`src/rtl/fall_slot_scheduler_if.sv`:
```
`default_nettype none
// +----------------------------------------------------------------------------+
// | fall_slot_scheduler_if                                                     |
// | Spawn handshake, key input and renderer read port of the slot scheduler.  |
// | Revision: 1.0                                                              |
// +----------------------------------------------------------------------------+
interface fall_slot_scheduler_if #(
  parameter int SLOTS   = 16,
  parameter int X_W     = 10,
  parameter int Y_W     = 9,
  parameter int SPEED_W = 4
);
  localparam int IW = $clog2(SLOTS);

  logic               spawn_valid;
  logic               spawn_ready;
  logic [7:0]         spawn_ch;
  logic [X_W-1:0]     spawn_x;
  logic [SPEED_W-1:0] spawn_speed;
  logic               key_valid;
  logic [7:0]         key_ascii;
  logic [IW-1:0]      rd_slot;
  logic               rd_active;
  logic [7:0]         rd_ch;
  logic [X_W-1:0]     rd_x;
  logic [Y_W-1:0]     rd_y;

  modport master (
    output spawn_valid, spawn_ch, spawn_x, spawn_speed, key_valid, key_ascii, rd_slot,
    input  spawn_ready, rd_active, rd_ch, rd_x, rd_y
  );

  modport slave (
    input  spawn_valid, spawn_ch, spawn_x, spawn_speed, key_valid, key_ascii, rd_slot,
    output spawn_ready, rd_active, rd_ch, rd_x, rd_y
  );
endinterface
`default_nettype wire

```
`src/rtl/fall_slot_scheduler.sv`:
```
`default_nettype none
// +----------------------------------------------------------------------------+
// | fall_slot_scheduler                                                        |
// | Table of falling characters: spawn, per-frame move/retire, key hit clear. |
// | Optional macro SCORE_PENALTY_EN: unmatched key pulses wrong and costs 1.  |
// | Revision: 1.0                                                              |
// +----------------------------------------------------------------------------+
module fall_slot_scheduler #(
  parameter int SLOTS   = 16,
  parameter int Y_MAX   = 464,
  parameter int X_W     = 10,
  parameter int Y_W     = 9,
  parameter int SPEED_W = 4
) (
  input  wire                     clk,
  input  wire                     rst,
  input  wire                     i_frame_tick,
  fall_slot_scheduler_if.slave    bus,
  output logic                    o_hit_pulse,
  output logic                    o_miss_pulse,
  output logic                    o_wrong_pulse,
  output logic [15:0]             o_score,
  output logic [7:0]              o_miss_count,
  output logic [$clog2(SLOTS):0]  o_active_count,
  output logic                    o_busy
);
  localparam int IW = $clog2(SLOTS);
  localparam logic [IW:0]  c_last_slot = (IW+1)'(SLOTS - 1);
  localparam logic [IW:0]  c_resolve   = (IW+1)'(SLOTS);
  localparam logic [Y_W:0] c_y_max     = (Y_W+1)'(Y_MAX);

  typedef enum logic [1:0] {ST_IDLE = 2'd0, ST_MOVE = 2'd1, ST_KEY = 2'd2} state_t;
  state_t r_state, w_state_nxt;

  logic               r_act [SLOTS];
  logic [7:0]         r_ch  [SLOTS];
  logic [X_W-1:0]     r_x   [SLOTS];
  logic [Y_W-1:0]     r_y   [SLOTS];
  logic [SPEED_W-1:0] r_spd [SLOTS];

  logic           r_tick_pend, r_key_pend;
  logic [7:0]     r_key_ascii, r_key_cur;
  logic [IW:0]    r_idx;
  logic           r_cand_vld;
  logic [IW-1:0]  r_cand_idx;
  logic [Y_W-1:0] r_cand_y;
  logic           r_rd_active;
  logic [7:0]     r_rd_ch;
  logic [X_W-1:0] r_rd_x;
  logic [Y_W-1:0] r_rd_y;

  logic           w_any_free, w_spawn, w_take_tick, w_take_key, w_miss, w_resolve, w_match;
  logic [IW-1:0]  w_free_idx, w_slot;
  logic [Y_W:0]   w_y_new;

  // Downward scan leaves the lowest-index free slot in w_free_idx.
  always_comb begin
    w_any_free = 1'b0;
    w_free_idx = '0;
    for (int i = SLOTS - 1; i >= 0; i--) begin
      if (!r_act[i]) begin
        w_any_free = 1'b1;
        w_free_idx = IW'(i);
      end
    end
  end

  always_comb begin
    w_state_nxt     = r_state;
    w_slot          = r_idx[IW-1:0];
    w_y_new         = {1'b0, r_y[w_slot]} + {{(Y_W+1-SPEED_W){1'b0}}, r_spd[w_slot]};
    w_take_tick     = (r_state == ST_IDLE) && r_tick_pend;
    w_take_key      = (r_state == ST_IDLE) && !r_tick_pend && r_key_pend;
    bus.spawn_ready = !rst && (r_state == ST_IDLE) && !r_tick_pend && !r_key_pend && w_any_free;
    w_spawn         = bus.spawn_ready && bus.spawn_valid;
    w_miss          = (r_state == ST_MOVE) && r_act[w_slot] && (w_y_new >= c_y_max);
    w_resolve       = (r_state == ST_KEY) && (r_idx == c_resolve);
    w_match         = (r_state == ST_KEY) && !r_idx[IW] && r_act[w_slot] &&
                      (r_ch[w_slot] == r_key_cur) && (!r_cand_vld || (r_y[w_slot] > r_cand_y));
    o_miss_pulse    = !rst && w_miss;
    o_hit_pulse     = !rst && w_resolve && r_cand_vld;
`ifdef SCORE_PENALTY_EN
    o_wrong_pulse   = !rst && w_resolve && !r_cand_vld;
`else
    o_wrong_pulse   = 1'b0;
`endif
    case (r_state)
      ST_IDLE: begin
        if (r_tick_pend)     w_state_nxt = ST_MOVE;
        else if (r_key_pend) w_state_nxt = ST_KEY;
      end
      ST_MOVE: if (r_idx == c_last_slot) w_state_nxt = ST_IDLE;
      ST_KEY:  if (r_idx == c_resolve)   w_state_nxt = ST_IDLE;
      default: w_state_nxt = ST_IDLE;
    endcase
  end

  always_ff @(posedge clk) begin
    if (rst) r_state <= ST_IDLE;
    else     r_state <= w_state_nxt;
  end

  always_ff @(posedge clk) begin
    if (rst) begin
      for (int i = 0; i < SLOTS; i++) begin
        r_act[i] <= 1'b0;
        r_ch[i]  <= '0;
        r_x[i]   <= '0;
        r_y[i]   <= '0;
        r_spd[i] <= '0;
      end
      r_tick_pend    <= 1'b0;
      r_key_pend     <= 1'b0;
      r_key_ascii    <= '0;
      r_key_cur      <= '0;
      r_idx          <= '0;
      r_cand_vld     <= 1'b0;
      r_cand_idx     <= '0;
      r_cand_y       <= '0;
      r_rd_active    <= 1'b0;
      r_rd_ch        <= '0;
      r_rd_x         <= '0;
      r_rd_y         <= '0;
      o_score        <= '0;
      o_miss_count   <= '0;
      o_active_count <= '0;
    end else begin
      // A request arriving in its own consume cycle re-arms the flag.
      r_tick_pend <= i_frame_tick || (r_tick_pend && !w_take_tick);
      r_key_pend  <= bus.key_valid || (r_key_pend && !w_take_key);
      if (bus.key_valid) r_key_ascii <= bus.key_ascii;
      if (w_take_key)    r_key_cur   <= r_key_ascii;

      r_rd_active <= r_act[bus.rd_slot];
      r_rd_ch     <= r_ch[bus.rd_slot];
      r_rd_x      <= r_x[bus.rd_slot];
      r_rd_y      <= r_y[bus.rd_slot];

      case (r_state)
        ST_IDLE: begin
          r_idx      <= '0;
          r_cand_vld <= 1'b0;
          if (w_spawn) begin
            r_act[w_free_idx] <= 1'b1;
            r_ch[w_free_idx]  <= bus.spawn_ch;
            r_x[w_free_idx]   <= bus.spawn_x;
            r_y[w_free_idx]   <= '0;
            r_spd[w_free_idx] <= bus.spawn_speed;
            o_active_count    <= o_active_count + 1'b1;
          end
        end
        ST_MOVE: begin
          r_idx <= r_idx + 1'b1;
          if (w_miss) begin
            r_act[w_slot]  <= 1'b0;
            o_active_count <= o_active_count - 1'b1;
            if (o_miss_count != 8'hFF) o_miss_count <= o_miss_count + 1'b1;
          end else if (r_act[w_slot]) begin
            r_y[w_slot] <= w_y_new[Y_W-1:0];
          end
        end
        ST_KEY: begin
          r_idx <= r_idx + 1'b1;
          if (w_match) begin
            r_cand_vld <= 1'b1;
            r_cand_idx <= w_slot;
            r_cand_y   <= r_y[w_slot];
          end
          if (w_resolve && r_cand_vld) begin
            r_act[r_cand_idx] <= 1'b0;
            o_active_count    <= o_active_count - 1'b1;
            if (o_score != 16'hFFFF) o_score <= o_score + 1'b1;
          end
`ifdef SCORE_PENALTY_EN
          if (w_resolve && !r_cand_vld && (o_score != 16'h0000)) o_score <= o_score - 1'b1;
`endif
        end
        default: r_idx <= '0;
      endcase
    end
  end

  assign bus.rd_active = r_rd_active;
  assign bus.rd_ch     = r_rd_ch;
  assign bus.rd_x      = r_rd_x;
  assign bus.rd_y      = r_rd_y;
  assign o_busy        = (r_state != ST_IDLE);
endmodule
`default_nettype wire

```
`src/flat_wrapper.sv`:
```
// flat-port wrapper written by rule: the top's interface ports become plain ports
module fall_slot_scheduler_flat 
#(
  parameter int SLOTS   = 16,
  parameter int Y_MAX   = 464,
  parameter int X_W     = 10,
  parameter int Y_W     = 9,
  parameter int SPEED_W = 4
)
  (clk, rst, i_frame_tick, o_hit_pulse, o_miss_pulse, o_wrong_pulse, o_score, o_miss_count, o_active_count, o_busy, bus_spawn_valid, bus_spawn_ch, bus_spawn_x, bus_spawn_speed, bus_key_valid, bus_key_ascii, bus_rd_slot, bus_spawn_ready, bus_rd_active, bus_rd_ch, bus_rd_x, bus_rd_y);
  fall_slot_scheduler_if #(.SLOTS(SLOTS), .X_W(X_W), .Y_W(Y_W), .SPEED_W(SPEED_W)) bus_i ();
  input  wire clk;
  input  wire rst;
  input  wire i_frame_tick;
  output logic o_hit_pulse;
  output logic o_miss_pulse;
  output logic o_wrong_pulse;
  output logic [15:0] o_score;
  output logic [7:0] o_miss_count;
  output logic [$clog2(SLOTS):0] o_active_count;
  output logic o_busy;
  input wire logic [$bits(bus_i.spawn_valid)-1:0] bus_spawn_valid;
  input wire logic [$bits(bus_i.spawn_ch)-1:0] bus_spawn_ch;
  input wire logic [$bits(bus_i.spawn_x)-1:0] bus_spawn_x;
  input wire logic [$bits(bus_i.spawn_speed)-1:0] bus_spawn_speed;
  input wire logic [$bits(bus_i.key_valid)-1:0] bus_key_valid;
  input wire logic [$bits(bus_i.key_ascii)-1:0] bus_key_ascii;
  input wire logic [$bits(bus_i.rd_slot)-1:0] bus_rd_slot;
  output wire logic [$bits(bus_i.spawn_ready)-1:0] bus_spawn_ready;
  output wire logic [$bits(bus_i.rd_active)-1:0] bus_rd_active;
  output wire logic [$bits(bus_i.rd_ch)-1:0] bus_rd_ch;
  output wire logic [$bits(bus_i.rd_x)-1:0] bus_rd_x;
  output wire logic [$bits(bus_i.rd_y)-1:0] bus_rd_y;
  assign bus_i.spawn_valid = bus_spawn_valid;
  assign bus_i.spawn_ch = bus_spawn_ch;
  assign bus_i.spawn_x = bus_spawn_x;
  assign bus_i.spawn_speed = bus_spawn_speed;
  assign bus_i.key_valid = bus_key_valid;
  assign bus_i.key_ascii = bus_key_ascii;
  assign bus_i.rd_slot = bus_rd_slot;
  assign bus_spawn_ready = bus_i.spawn_ready;
  assign bus_rd_active = bus_i.rd_active;
  assign bus_rd_ch = bus_i.rd_ch;
  assign bus_rd_x = bus_i.rd_x;
  assign bus_rd_y = bus_i.rd_y;
  fall_slot_scheduler #(.SLOTS(SLOTS), .Y_MAX(Y_MAX), .X_W(X_W), .Y_W(Y_W), .SPEED_W(SPEED_W)) u_core (.clk(clk), .rst(rst), .i_frame_tick(i_frame_tick), .bus(bus_i), .o_hit_pulse(o_hit_pulse), .o_miss_pulse(o_miss_pulse), .o_wrong_pulse(o_wrong_pulse), .o_score(o_score), .o_miss_count(o_miss_count), .o_active_count(o_active_count), .o_busy(o_busy));
endmodule
```
`config.mk`:
```
export PLATFORM = ihp-sg13g2
export DESIGN_NAME = fall_slot_scheduler_flat
export DESIGN_NICKNAME = d
export VERILOG_FILES = /design/src/rtl/fall_slot_scheduler_if.sv /design/src/rtl/fall_slot_scheduler.sv /design/src/flat_wrapper.sv
export SDC_FILE = /design/constraint.sdc
export NUM_CORES = 1
export LEC_CHECK = 0
export ABC_AREA = 1
export BUFFER_PORTS_ARGS = -buffer_cell sg13g2_buf_2
export CORE_MARGIN = 30
export CORE_UTILIZATION = 30
export CTS_BUF_LIST = sg13g2_buf_2
export CTS_CLUSTER_DIAMETER = 30
export DETAILED_ROUTE_END_ITERATION = 8
export HOLD_SLACK_MARGIN = 0.08
export RECOVER_POWER = 25
export SETUP_SLACK_MARGIN = 0.4
export SLEW_MARGIN = 0
export SYNTH_ARGS = -nofsm -noshare
export SYNTH_HDL_FRONTEND = slang
export SYNTH_SLANG_ARGS = --single-unit
export TNS_END_PERCENT = 10
```
`constraint.sdc`:
```
create_clock -name clk -period 3.6 [get_ports clk]
set_clock_uncertainty 0.1 [all_clocks]
set_input_delay 0.54 -clock clk [delete_from_list [all_inputs] [get_ports clk]]
set_output_delay 0.54 -clock clk [all_outputs]
set_load 0.005 [all_outputs]
```
==> flow_summary.toml, run 1 <==
[global_route]
grt_max_degree = 17
grt_pass1_wl_um = 236000
grt_pass1_vias = 31500
grt_usage_pct = 7.87
grt_overflow_total = 0
antenna_found_initial = 2

[routing]
drc_errors = 0
routed_wl_um = 161000
vias = 32100
dr.pass1.iters = 8
avgRoutedWirePerCell_um = 29.6
via_per_inst = 5.92
ant_nets = 0
first_iter_violations = 2248

[finish]
final_core_util_pct = 35.9
num-nets-final = 5337
n_fill_cell = 12900
areaGrowthSynthToFinish_pct = 18.9
drive_gt1_share_pct = 11.8

[clock_network]
cts_made_buffers = 230
insertion_delay_ns = 0.76
cts_root_buffer = "buf_2"
cts-htree-levels = 5
clk_pin_slew_ns = 0.05
tritoncts = "done"
cts_max_path_buffers = 4
cts.sinks = 608

[min_path]
hp-start = "u_core.o_active_count[4]"
worstHoldPathCells = 1
min_path_type = "reg2reg"

[power_and_ir_drop]
power.density_nw_per_um2 = 194
leakagePower_nw = 8090
ir_drop_mv = 6.99
fin_total_pwr_mw = 13.7

[logic_synthesis]
ys_types = 36
synthFlopType = "dfrbpq_1"
synth_common_cells = "993 x nand2_1, 608 x dfrbpq_1, 532 x o21ai_1, 478 x nand3_1, 277 x buf_1"
netlist_instances = 4088
ys_warn_count = 1
netlist_top_cells_area = "dfrbpq_1 50%, nand2_1 12%, o21ai_1 8.2%"
synthMostInstantiatedCell = "nand2_1"
syn_area_um2 = 59200
synth_area_per_cell_um2 = 14.5
synth-seq-cells = 608
yosysSeqAreaShare_pct = 50.3
synth_top_area_cell = "dfrbpq_1"
yosysTopAreaCellShare_pct = 50.3

[floorplanning]
rows = 117
tap_cells = 0
die_x_um = 504
io_pins = 101
start_util_pct = 30.2
die_y_um = 504
die_area_um2 = 254000
core_um2 = 196000

[sta]
worst_pin_slew_ns = 0.789
fin_ws_ns = -0.235
fmax_mhz = 261
timing.final.crit_share_pct = 107
slew_violations = 0
period_needed_ns = 3.83
rsz0062_at_grt = "yes"
setup_violations = 44
tns_ns = -3.72
hold_viol_final = 0
relSlewSlack_pct = 68.5
drv_fanout = 1

[critical_path]
timing.rr.start = "u_core.r_idx[1]"
critPathKind = "reg2reg"
ff2ff_path_depth = 39
worstPathRequired_ns = 4.12
cp_common_cell = "buf_2"
crit_path_start_kind = "register"
critPathMaxStageDelay_ns = 0.24
crit_start = "u_core.r_idx[1]"
end_kind = "register"
cp_data_arrival_time_ns = 4.36
crit_slowest_cell = "dfrbpq_2"
path_max_fanout = 8

[placement]
io_buffers = 99
hpwl_um = 119000
gp_congestion = 0.491

[run_status]
status = "complete, but fails checks"
violations = "fanout limit, setup timing"

[flow_run]
cap_violations = 0
==> cell families (layout without fill, tap and decap cells) <==
family | Yosys count | after routing | synth area share [%]
AO/OA/AOI/OAI | 923 | 923 | 14.8
XOR/XNOR | 13 | 13 | 0.319
buffers and inverters | 605 | 1333 | 8.11
flip-flops | 608 | 608 | 50.3
multiplexers | 1 | 1 | 0.0306
other | 2 | 610 | 0.0245
AND/OR/NAND/NOR | 1936 | 1936 | 26.4
==> report_power, final <==
group / switching (mW) / internal [mW]
combinational: 0.610 / 0.260
sequential: 0.0234 / 9.16
clock: 2.09 / 1.50
total: 2.73 / 10.9
==> worst max-delay path: cells and delay by family (launching register included) <==
kind            cells  cell delay (ns)
buf+inv            26             2.00
compound gates      7             0.83
flops               1             0.24
simple gates        6             0.52
==> registers in the layout, indices dropped and copies added, names as in the netlist <==
name and count:
u_core.r_act 16, u_core.r_y 144, u_core.r_cand_vld 1, u_core.o_miss_count 8, u_core.r_key_ascii 8, u_core.r_state 2, u_core.bus.rd_x 10, u_core.r_cand_y 9
u_core.o_score 16, u_core.r_tick_pend 1, u_core.r_idx 5, u_core.bus.rd_ch 8, u_core.r_key_pend 1, u_core.r_x 160, u_core.bus.rd_active 1, u_core.o_active_count 5
u_core.bus.rd_y 9, u_core.r_cand_idx 4, u_core.r_ch 128, u_core.r_spd 64, u_core.r_key_cur 8
==> area by class of cell <==
type	count	area (µm²)	area share [%]
clock buffers	241	2190	3.11
diodes	1	5.44	0.00773
tie cells	609	4420	6.28
inverters	252	1570	2.23
multi-input cells	2873	24900	35.3
clock inverters	116	898	1.28
flip-flops and latches	608	29800	42.3
repair buffers	724	6670	9.47
==> per-layer routing <==
layer	wire length, µm	GRT usage [%]	up-vias
Metal1	-	-	16000
Metal2	79800	18.9	14900
Metal3	71200	12.8	1204
Metal4	9300	0.319	19
Metal5	150	0.0184	-
==> cell usage in the layout (no fill, tap or decap), types with 5 or more instances in the layout <==
cell type and instances:
nor2_1 145, a21oi_2 10, buf_1 518, a221oi_1 22, a21o_1 5, a22oi_1 138, dfrbpq_1 605, nor3_1 37
a21oi_1 216, tiehi 608, nand3_1 478, buf_16 5, inv_8 8, inv_4 52, inv_1 263, buf_4 26
buf_8 31, and2_1 20, nand2b_1 146, nand2_1 956, nor2_2 35, nand2_2 63, buf_2 348, nor2b_1 28
o21ai_1 532, nand4_1 5, dlygate4sd3_1 37, inv_2 45, nor2b_2 5, xnor2_1 13
==> worst paths after layout <==
kind	to	slack, ns
max reg2reg	u_core.r_cand_y[1]	-0.23
min reg2reg	u_core.o_active_count[4]	0.19
min	u_core.o_active_count[4]	0.19
max	u_core.r_cand_y[1]	-0.23
==> what timing repair did <==
action | 4_1_cts | 5_1_grt
setup endpoints to repair | 151 | 179
gates resized for setup | 70 | 178
setup buffers | 111 | 23
endpoints found under the hold margin | 170 | 3
hold buffers | 36 | 1
pin swaps | 13 | 47
==> stage by stage <==
stage | worst slack (ns) | hold slack, ns | cell area, µm² | instances
2_1_floorplan | 1.15 | 0.166 | 63600 | 4695
3_3_place_gp | 0.247 | 0.175 | 64700 | 4895
4_1_cts | 0.155 | 0.0815 | 69500 | 5399
5_1_grt | -0.345 | 0.0859 | 70400 | 5424
3_5_place_dp | 0.190 | 0.181 | 64700 | 4895
6_report | -0.235 | 0.194 | 70400 | 5424
No activity file was read; power rests on OpenSTA's default activity.
==> run 2: changes to the inputs <==
--- a/config.mk
+++ b/config.mk
@@ -6,16 +6,17 @@
 export NUM_CORES = 1
 export LEC_CHECK = 0
 export ABC_AREA = 1
-export BUFFER_PORTS_ARGS = -buffer_cell sg13g2_buf_2
+export BUFFER_PORTS_ARGS = -buffer_cell sg13g2_buf_4
 export CORE_MARGIN = 30
-export CORE_UTILIZATION = 30
+export CORE_UTILIZATION = 55
 export CTS_BUF_LIST = sg13g2_buf_2
 export CTS_CLUSTER_DIAMETER = 30
 export DETAILED_ROUTE_END_ITERATION = 8
 export HOLD_SLACK_MARGIN = 0.08
+export PLACE_DENSITY = 0.74
 export RECOVER_POWER = 25
 export SETUP_SLACK_MARGIN = 0.4
-export SLEW_MARGIN = 0
+export SLEW_MARGIN = 20
 export SYNTH_ARGS = -nofsm -noshare
 export SYNTH_HDL_FRONTEND = slang
 export SYNTH_SLANG_ARGS = --single-unit
==> flow_summary.toml, run 2 (synthesized netlist as in run 1, its figures left out) <==
[sta]
rsz0062_at_grt = "yes"
timing.final.crit_share_pct = 103
period_needed_ns = 3.71
relSlewSlack_pct = 67.3
fmax_mhz = 270
hold-worst-slack_ns = 0.195
drv_fanout = 1
hold_viol_final = 0
worst_pin_slew_ns = 0.821
slew_violations = 0
fin_ws_ns = -0.105
tns_ns = -0.845
setup_violations = 21

[flow_run]
cap_violations = 0

[finish]
num-nets-final = 5343
largest_reg_flops = 160
final_core_util_pct = 67.5
layout_commonest_cell = "nand2_1"
n_antenna_cell = 0
n_fill_cell = 5448
final_cell_mix = "917 x nand2_1, 608 x tiehi, 605 x dfrbpq_1"
stdcell_count = 5437
multi_input_area_um2 = 25100
reg_top3 = "u_core.r_x x160, u_core.r_y x144, u_core.r_ch x128"
fin_area_um2 = 72000
top_register = "u_core.r_x"
register_area_um2 = 29800
areaGrowthSynthToFinish_pct = 21.6
drive_gt1_share_pct = 14.8

[power_and_ir_drop]
ir_drop_mv = 8.15
power.density_nw_per_um2 = 191
leakagePower_nw = 2500
fin_total_pwr_mw = 13.7

[clock_network]
insertion_delay_ns = 0.78
cts.sinks = 608
clk_pin_slew_ns = 0.07
tritoncts = "done"
cts-htree-levels = 5
cts_max_path_buffers = 4
cts_root_buffer = "buf_2"
cts_made_buffers = 220

[floorplanning]
rows = 86
tap_cells = 0
start_util_pct = 55.6
die_y_um = 388
die_area_um2 = 151000
core_um2 = 107000
die_x_um = 388
io_pins = 101

[global_route]
grt_pass1_vias = 31300
grt_usage_pct = 12.7
grt_pass1_wl_um = 224000
grt_max_degree = 17
antenna_found_initial = 0
grt_overflow_total = 0

[placement]
hpwl_um = 111000
dpl.cell_count = 4897
io_buffers = 99
dp_slack_ns = 0.178
gp_congestion = 0.523
placed_area_um2 = 65300

[routing]
routed_wl_um = 152000
ant_nets = 0
drc_errors = 0
first_iter_violations = 2651
vias = 32700
via_per_inst = 6.02
avgRoutedWirePerCell_um = 28.0
dr.pass1.iters = 5

[critical_path]
cp_data_arrival_time_ns = 3.07
crit_path_cell_trace = "buf_8 > nor2_2 > buf_8 > buf_8 > nand2_1 > nor2b_1 > nand2_1 > nand3_1 > nand2_2 > nand2_2 > o21ai_1 > nand2_1 > nand3_1 > nand3_1 > nor2b_2 > nand3_1 > nand2_2 > nand3_1 > nand2_2 > nand2_2 > inv_2 > buf_8"
path_max_fanout = 8
worstPathRequired_ns = 2.96
end_kind = "output port"
critPathMaxStageDelay_ns = 0.24
crit_path_start_kind = "register"
critPathTopFamily = "simple AND/OR/NAND/NOR gates"
crit_slowest_cell = "dfrbpq_2"
worstPathBufferInverterCount = 5
critPathKind = "reg2out"

[run_status]
status = "complete, but fails checks"
violations = "fanout limit, setup timing"

[min_path]
min_path_type = "reg2reg"
## run 2: cell count changes in the layout (fill, tap and decap cells not counted), sizes merged
cell,previous run,this run
buf,928,932
dlygate4sd3,37,39
antennanp,1,0
inv,368,376
## run 2: cell type report
cell class | instances | share of cell area, %
clock buffer | 231 | 2.91
tie | 609 | 6.14
timing repair buffer | 740 | 11.1
sequential | 608 | 41.4
inverter | 252 | 2.18
multi-input combinational | 2873 | 34.8
clock inverter | 124 | 1.44
## run 2: what timing repair did
action,4_1_cts,5_1_grt
pin swaps,17,83
setup buffers,120,26
setup endpoints to repair,158,191
endpoints found under the hold margin,184,0
hold buffers,39,0
gates resized for setup,99,264
## run 2: worst register-to-register path: cells and delay by family (launching register included)
| family | cells | stage delay [ns] |
|---|---|---|
| compound gates | 2 | 0.16 |
| flops | 1 | 0.24 |
| buf+inv | 23 | 1.79 |
| simple gates | 14 | 1.19 |
## run 2: final timing paths
kind	to	depth (start not counted)	from	slack, ns
setup / recovery	o_miss_pulse	22	u_core.r_idx[0]	-0.11
hold / removal	u_core.r_x[3][6]	2	u_core.r_x[3][6]	0.19
setup reg to reg	u_core.r_y[6][7]	39	u_core.r_idx[0]	-0.06
hold reg to reg	u_core.r_x[3][6]	2	u_core.r_x[3][6]	0.19
## run 2: report_power, final
group          switching [mW]  internal (mW)
registers              0.0235           9.15
clock network            2.14           1.49
logic                   0.607          0.305
total                    2.77           10.9
## run 2: metal layers
metal   vias up  routed length, µm  GRT usage, %
Metal1    16000                  -             -
Metal2    15100              74100          31.2
Metal3     1669              64800          19.9
Metal4       36              13000         0.972
Metal5        -                440        0.0295
==> run 3: changes to the inputs <==
--- a/config.mk
+++ b/config.mk
@@ -11,6 +11,7 @@
 export CORE_UTILIZATION = 55
 export CTS_BUF_LIST = sg13g2_buf_2
 export CTS_CLUSTER_DIAMETER = 30
+export CTS_CLUSTER_SIZE = 8
 export DETAILED_ROUTE_END_ITERATION = 8
 export HOLD_SLACK_MARGIN = 0.08
 export PLACE_DENSITY = 0.74
==> constraint.sdc (replaced) <==
create_clock -name clk -period 4.75 [get_ports clk]
set_clock_uncertainty 0.1 [all_clocks]
set_input_delay 0.7125 -clock clk [delete_from_list [all_inputs] [get_ports clk]]
set_output_delay 0.7125 -clock clk [all_outputs]
set_load 0.005 [all_outputs]
==> flow_summary.toml, run 3 (synthesized netlist as in run 1, its figures left out) <==
[finish]
layout_commonest_cell = "nand2_1"
drive_gt1_share_pct = 8.88
top_register = "u_core.r_x"
final_cell_mix = "994 x nand2_1, 608 x tiehi, 607 x dfrbpq_1"
stdcell_count = 5269
num-nets-final = 5168
areaGrowthSynthToFinish_pct = 15.8
final_core_util_pct = 64.4
reg_top3 = "u_core.r_x x160, u_core.r_y x144, u_core.r_ch x128"
largest_reg_flops = 160
n_antenna_cell = 0

[clock_network]
clk_pin_slew_ns = 0.05
cts_max_path_buffers = 4
cts_made_buffers = 222
insertion_delay_ns = 0.76
cts.sinks = 608
cts_root_buffer = "buf_2"
cts-htree-levels = 5
tritoncts = "done"

[global_route]
grt_usage_pct = 12.6
antenna_found_initial = 0
grt_pass1_vias = 30700
grt_overflow_total = 0
grt_max_degree = 17
grt_pass1_wl_um = 221000

[floorplanning]
tap_cells = 0
die_area_um2 = 151000
die_y_um = 388
die_x_um = 388
start_util_pct = 55.6
io_pins = 101
rows = 86
core_um2 = 107000

[power_and_ir_drop]
leakagePower_nw = 2610
power.density_nw_per_um2 = 150
power.switching_mw = 2.05
internal-power_mw = 8.24
clkPwrFrac_pct = 26.5
fin_total_pwr_mw = 10.3
ir_drop_mv = 4.93
seqPwrFrac_pct = 67.5
combPwrFrac_pct = 5.9
swShare_pct = 20.0

[placement]
dpl.cell_count = 4865
hpwl_um = 112000
gp_congestion = 0.508
io_buffers = 99

[sta]
setup_violations = 0
hold-worst-slack_ns = 0.189
timing.final.crit_share_pct = 86.3
hold_viol_final = 0
relSlewSlack_pct = 71.5
worst_pin_slew_ns = 0.715
period_needed_ns = 4.10
rsz0062_at_grt = "no"
slew_violations = 0
drv_fanout = 1
fmax_mhz = 244
tns_ns = 0

[critical_path]
path_max_fanout = 8
timing.rr.start = "u_core.r_idx[1]"
worstPathRequired_ns = 3.94
ff2ff_path_depth = 32
crit_path_start_kind = "register"
end_kind = "output port"
cp_data_arrival_time_ns = 3.29
reg2reg_to = "u_core.r_y[12][7]"
critPathKind = "reg2out"
r2r_setup_slack_ns = 0.92
crit_end = "o_miss_pulse"
crit_start = "u_core.r_idx[1]"

[routing]
drc_errors = 0
dr.pass1.iters = 6
routed_wl_um = 148000
ant_nets = 0
vias = 32000
via_per_inst = 6.07
first_iter_violations = 2328
avgRoutedWirePerCell_um = 28.1

[run_status]
status = "complete, but fails checks"
violations = "fanout limit"

[min_path]
min_path_type = "reg2reg"
hp-start = "u_core.o_active_count[4]"

[flow_run]
cap_violations = 0
-- run 3: stage by stage --
| step | area, µm² | setup slack (ns) |
|---|---|---|
| detailed placement | 64900 | 0.899 |
| global placement | 64900 | 1.04 |
| CTS | 68600 | 0.407 |
| global route | 68600 | 0.287 |
| floorplan | 63600 | 2.29 |
| finish | 68600 | 0.650 |
-- run 3: worst min path at each step --
stage	end	cells after the start	slack, ns
4_1_cts	u_core.r_spd[0][1]	5	0.10
3_3_place_gp	u_core.r_x[2][2]	2	0.17
2_1_floorplan	u_core.r_x[10][2]	2	0.17
3_5_place_dp	u_core.r_x[12][3]	2	0.18
5_1_grt	u_core.bus.rd_x[2]	5	0.18
6_report	u_core.o_active_count[4]	1	0.19
-- run 3: cell type report --
type                    count  area (µm²)
clock buffers             235        2130
clock inverters           129        1010
fillers                  5756       38000
inverters                 252        1540
multi-input cells        2873       24600
flip-flops and latches    608       29800
tie cells                 609        4420
repair buffers            563        5080
-- run 3: repair_timing --
action,4_1_cts,5_1_grt
hold buffers,34,1
gates resized for setup,1,21
endpoints found under the setup margin,1,1
cloned,0,0
endpoints found under the hold margin,39,2
setup buffers,0,5
pin swaps,0,2
-- run 3: power by group through the flow --
stage	sequential [mW]	combinational (mW)	clock, mW
2_1_floorplan	7.07	0.378	0
5_1_grt	6.94	0.675	2.95
4_1_cts	6.96	0.595	2.68
6_report	6.95	0.612	2.73
3_5_place_dp	7.07	0.574	0
3_3_place_gp	7.07	0.569	0
-- run 3: metal layers --
metal   global-route usage [%]  up-vias  routed length, µm
Metal3                    19.9     1537              64700
Metal2                    31.0    14800              71700
Metal4                   0.612       32              11500
Metal1                       -    15600                  -
Metal5                       0        -                288
-- run 3: worst max-delay path, cell delays in order, from the launching register on --
cell	delay (ns)
dfrbpq_2	0.25
buf_2	0.16
nand2_1	0.21
inv_4	0.13
buf_2	0.17
buf_1	0.15
a221oi_1	0.10
a221oi_1	0.23
nor2_1	0.16
inv_1	0.15
nor2b_2	0.14
nand3_1	0.13
nand2_2	0.06
nand3_1	0.14
nand2_2	0.14
nand2_2	0.07
inv_1	0.05
buf_4	0.09
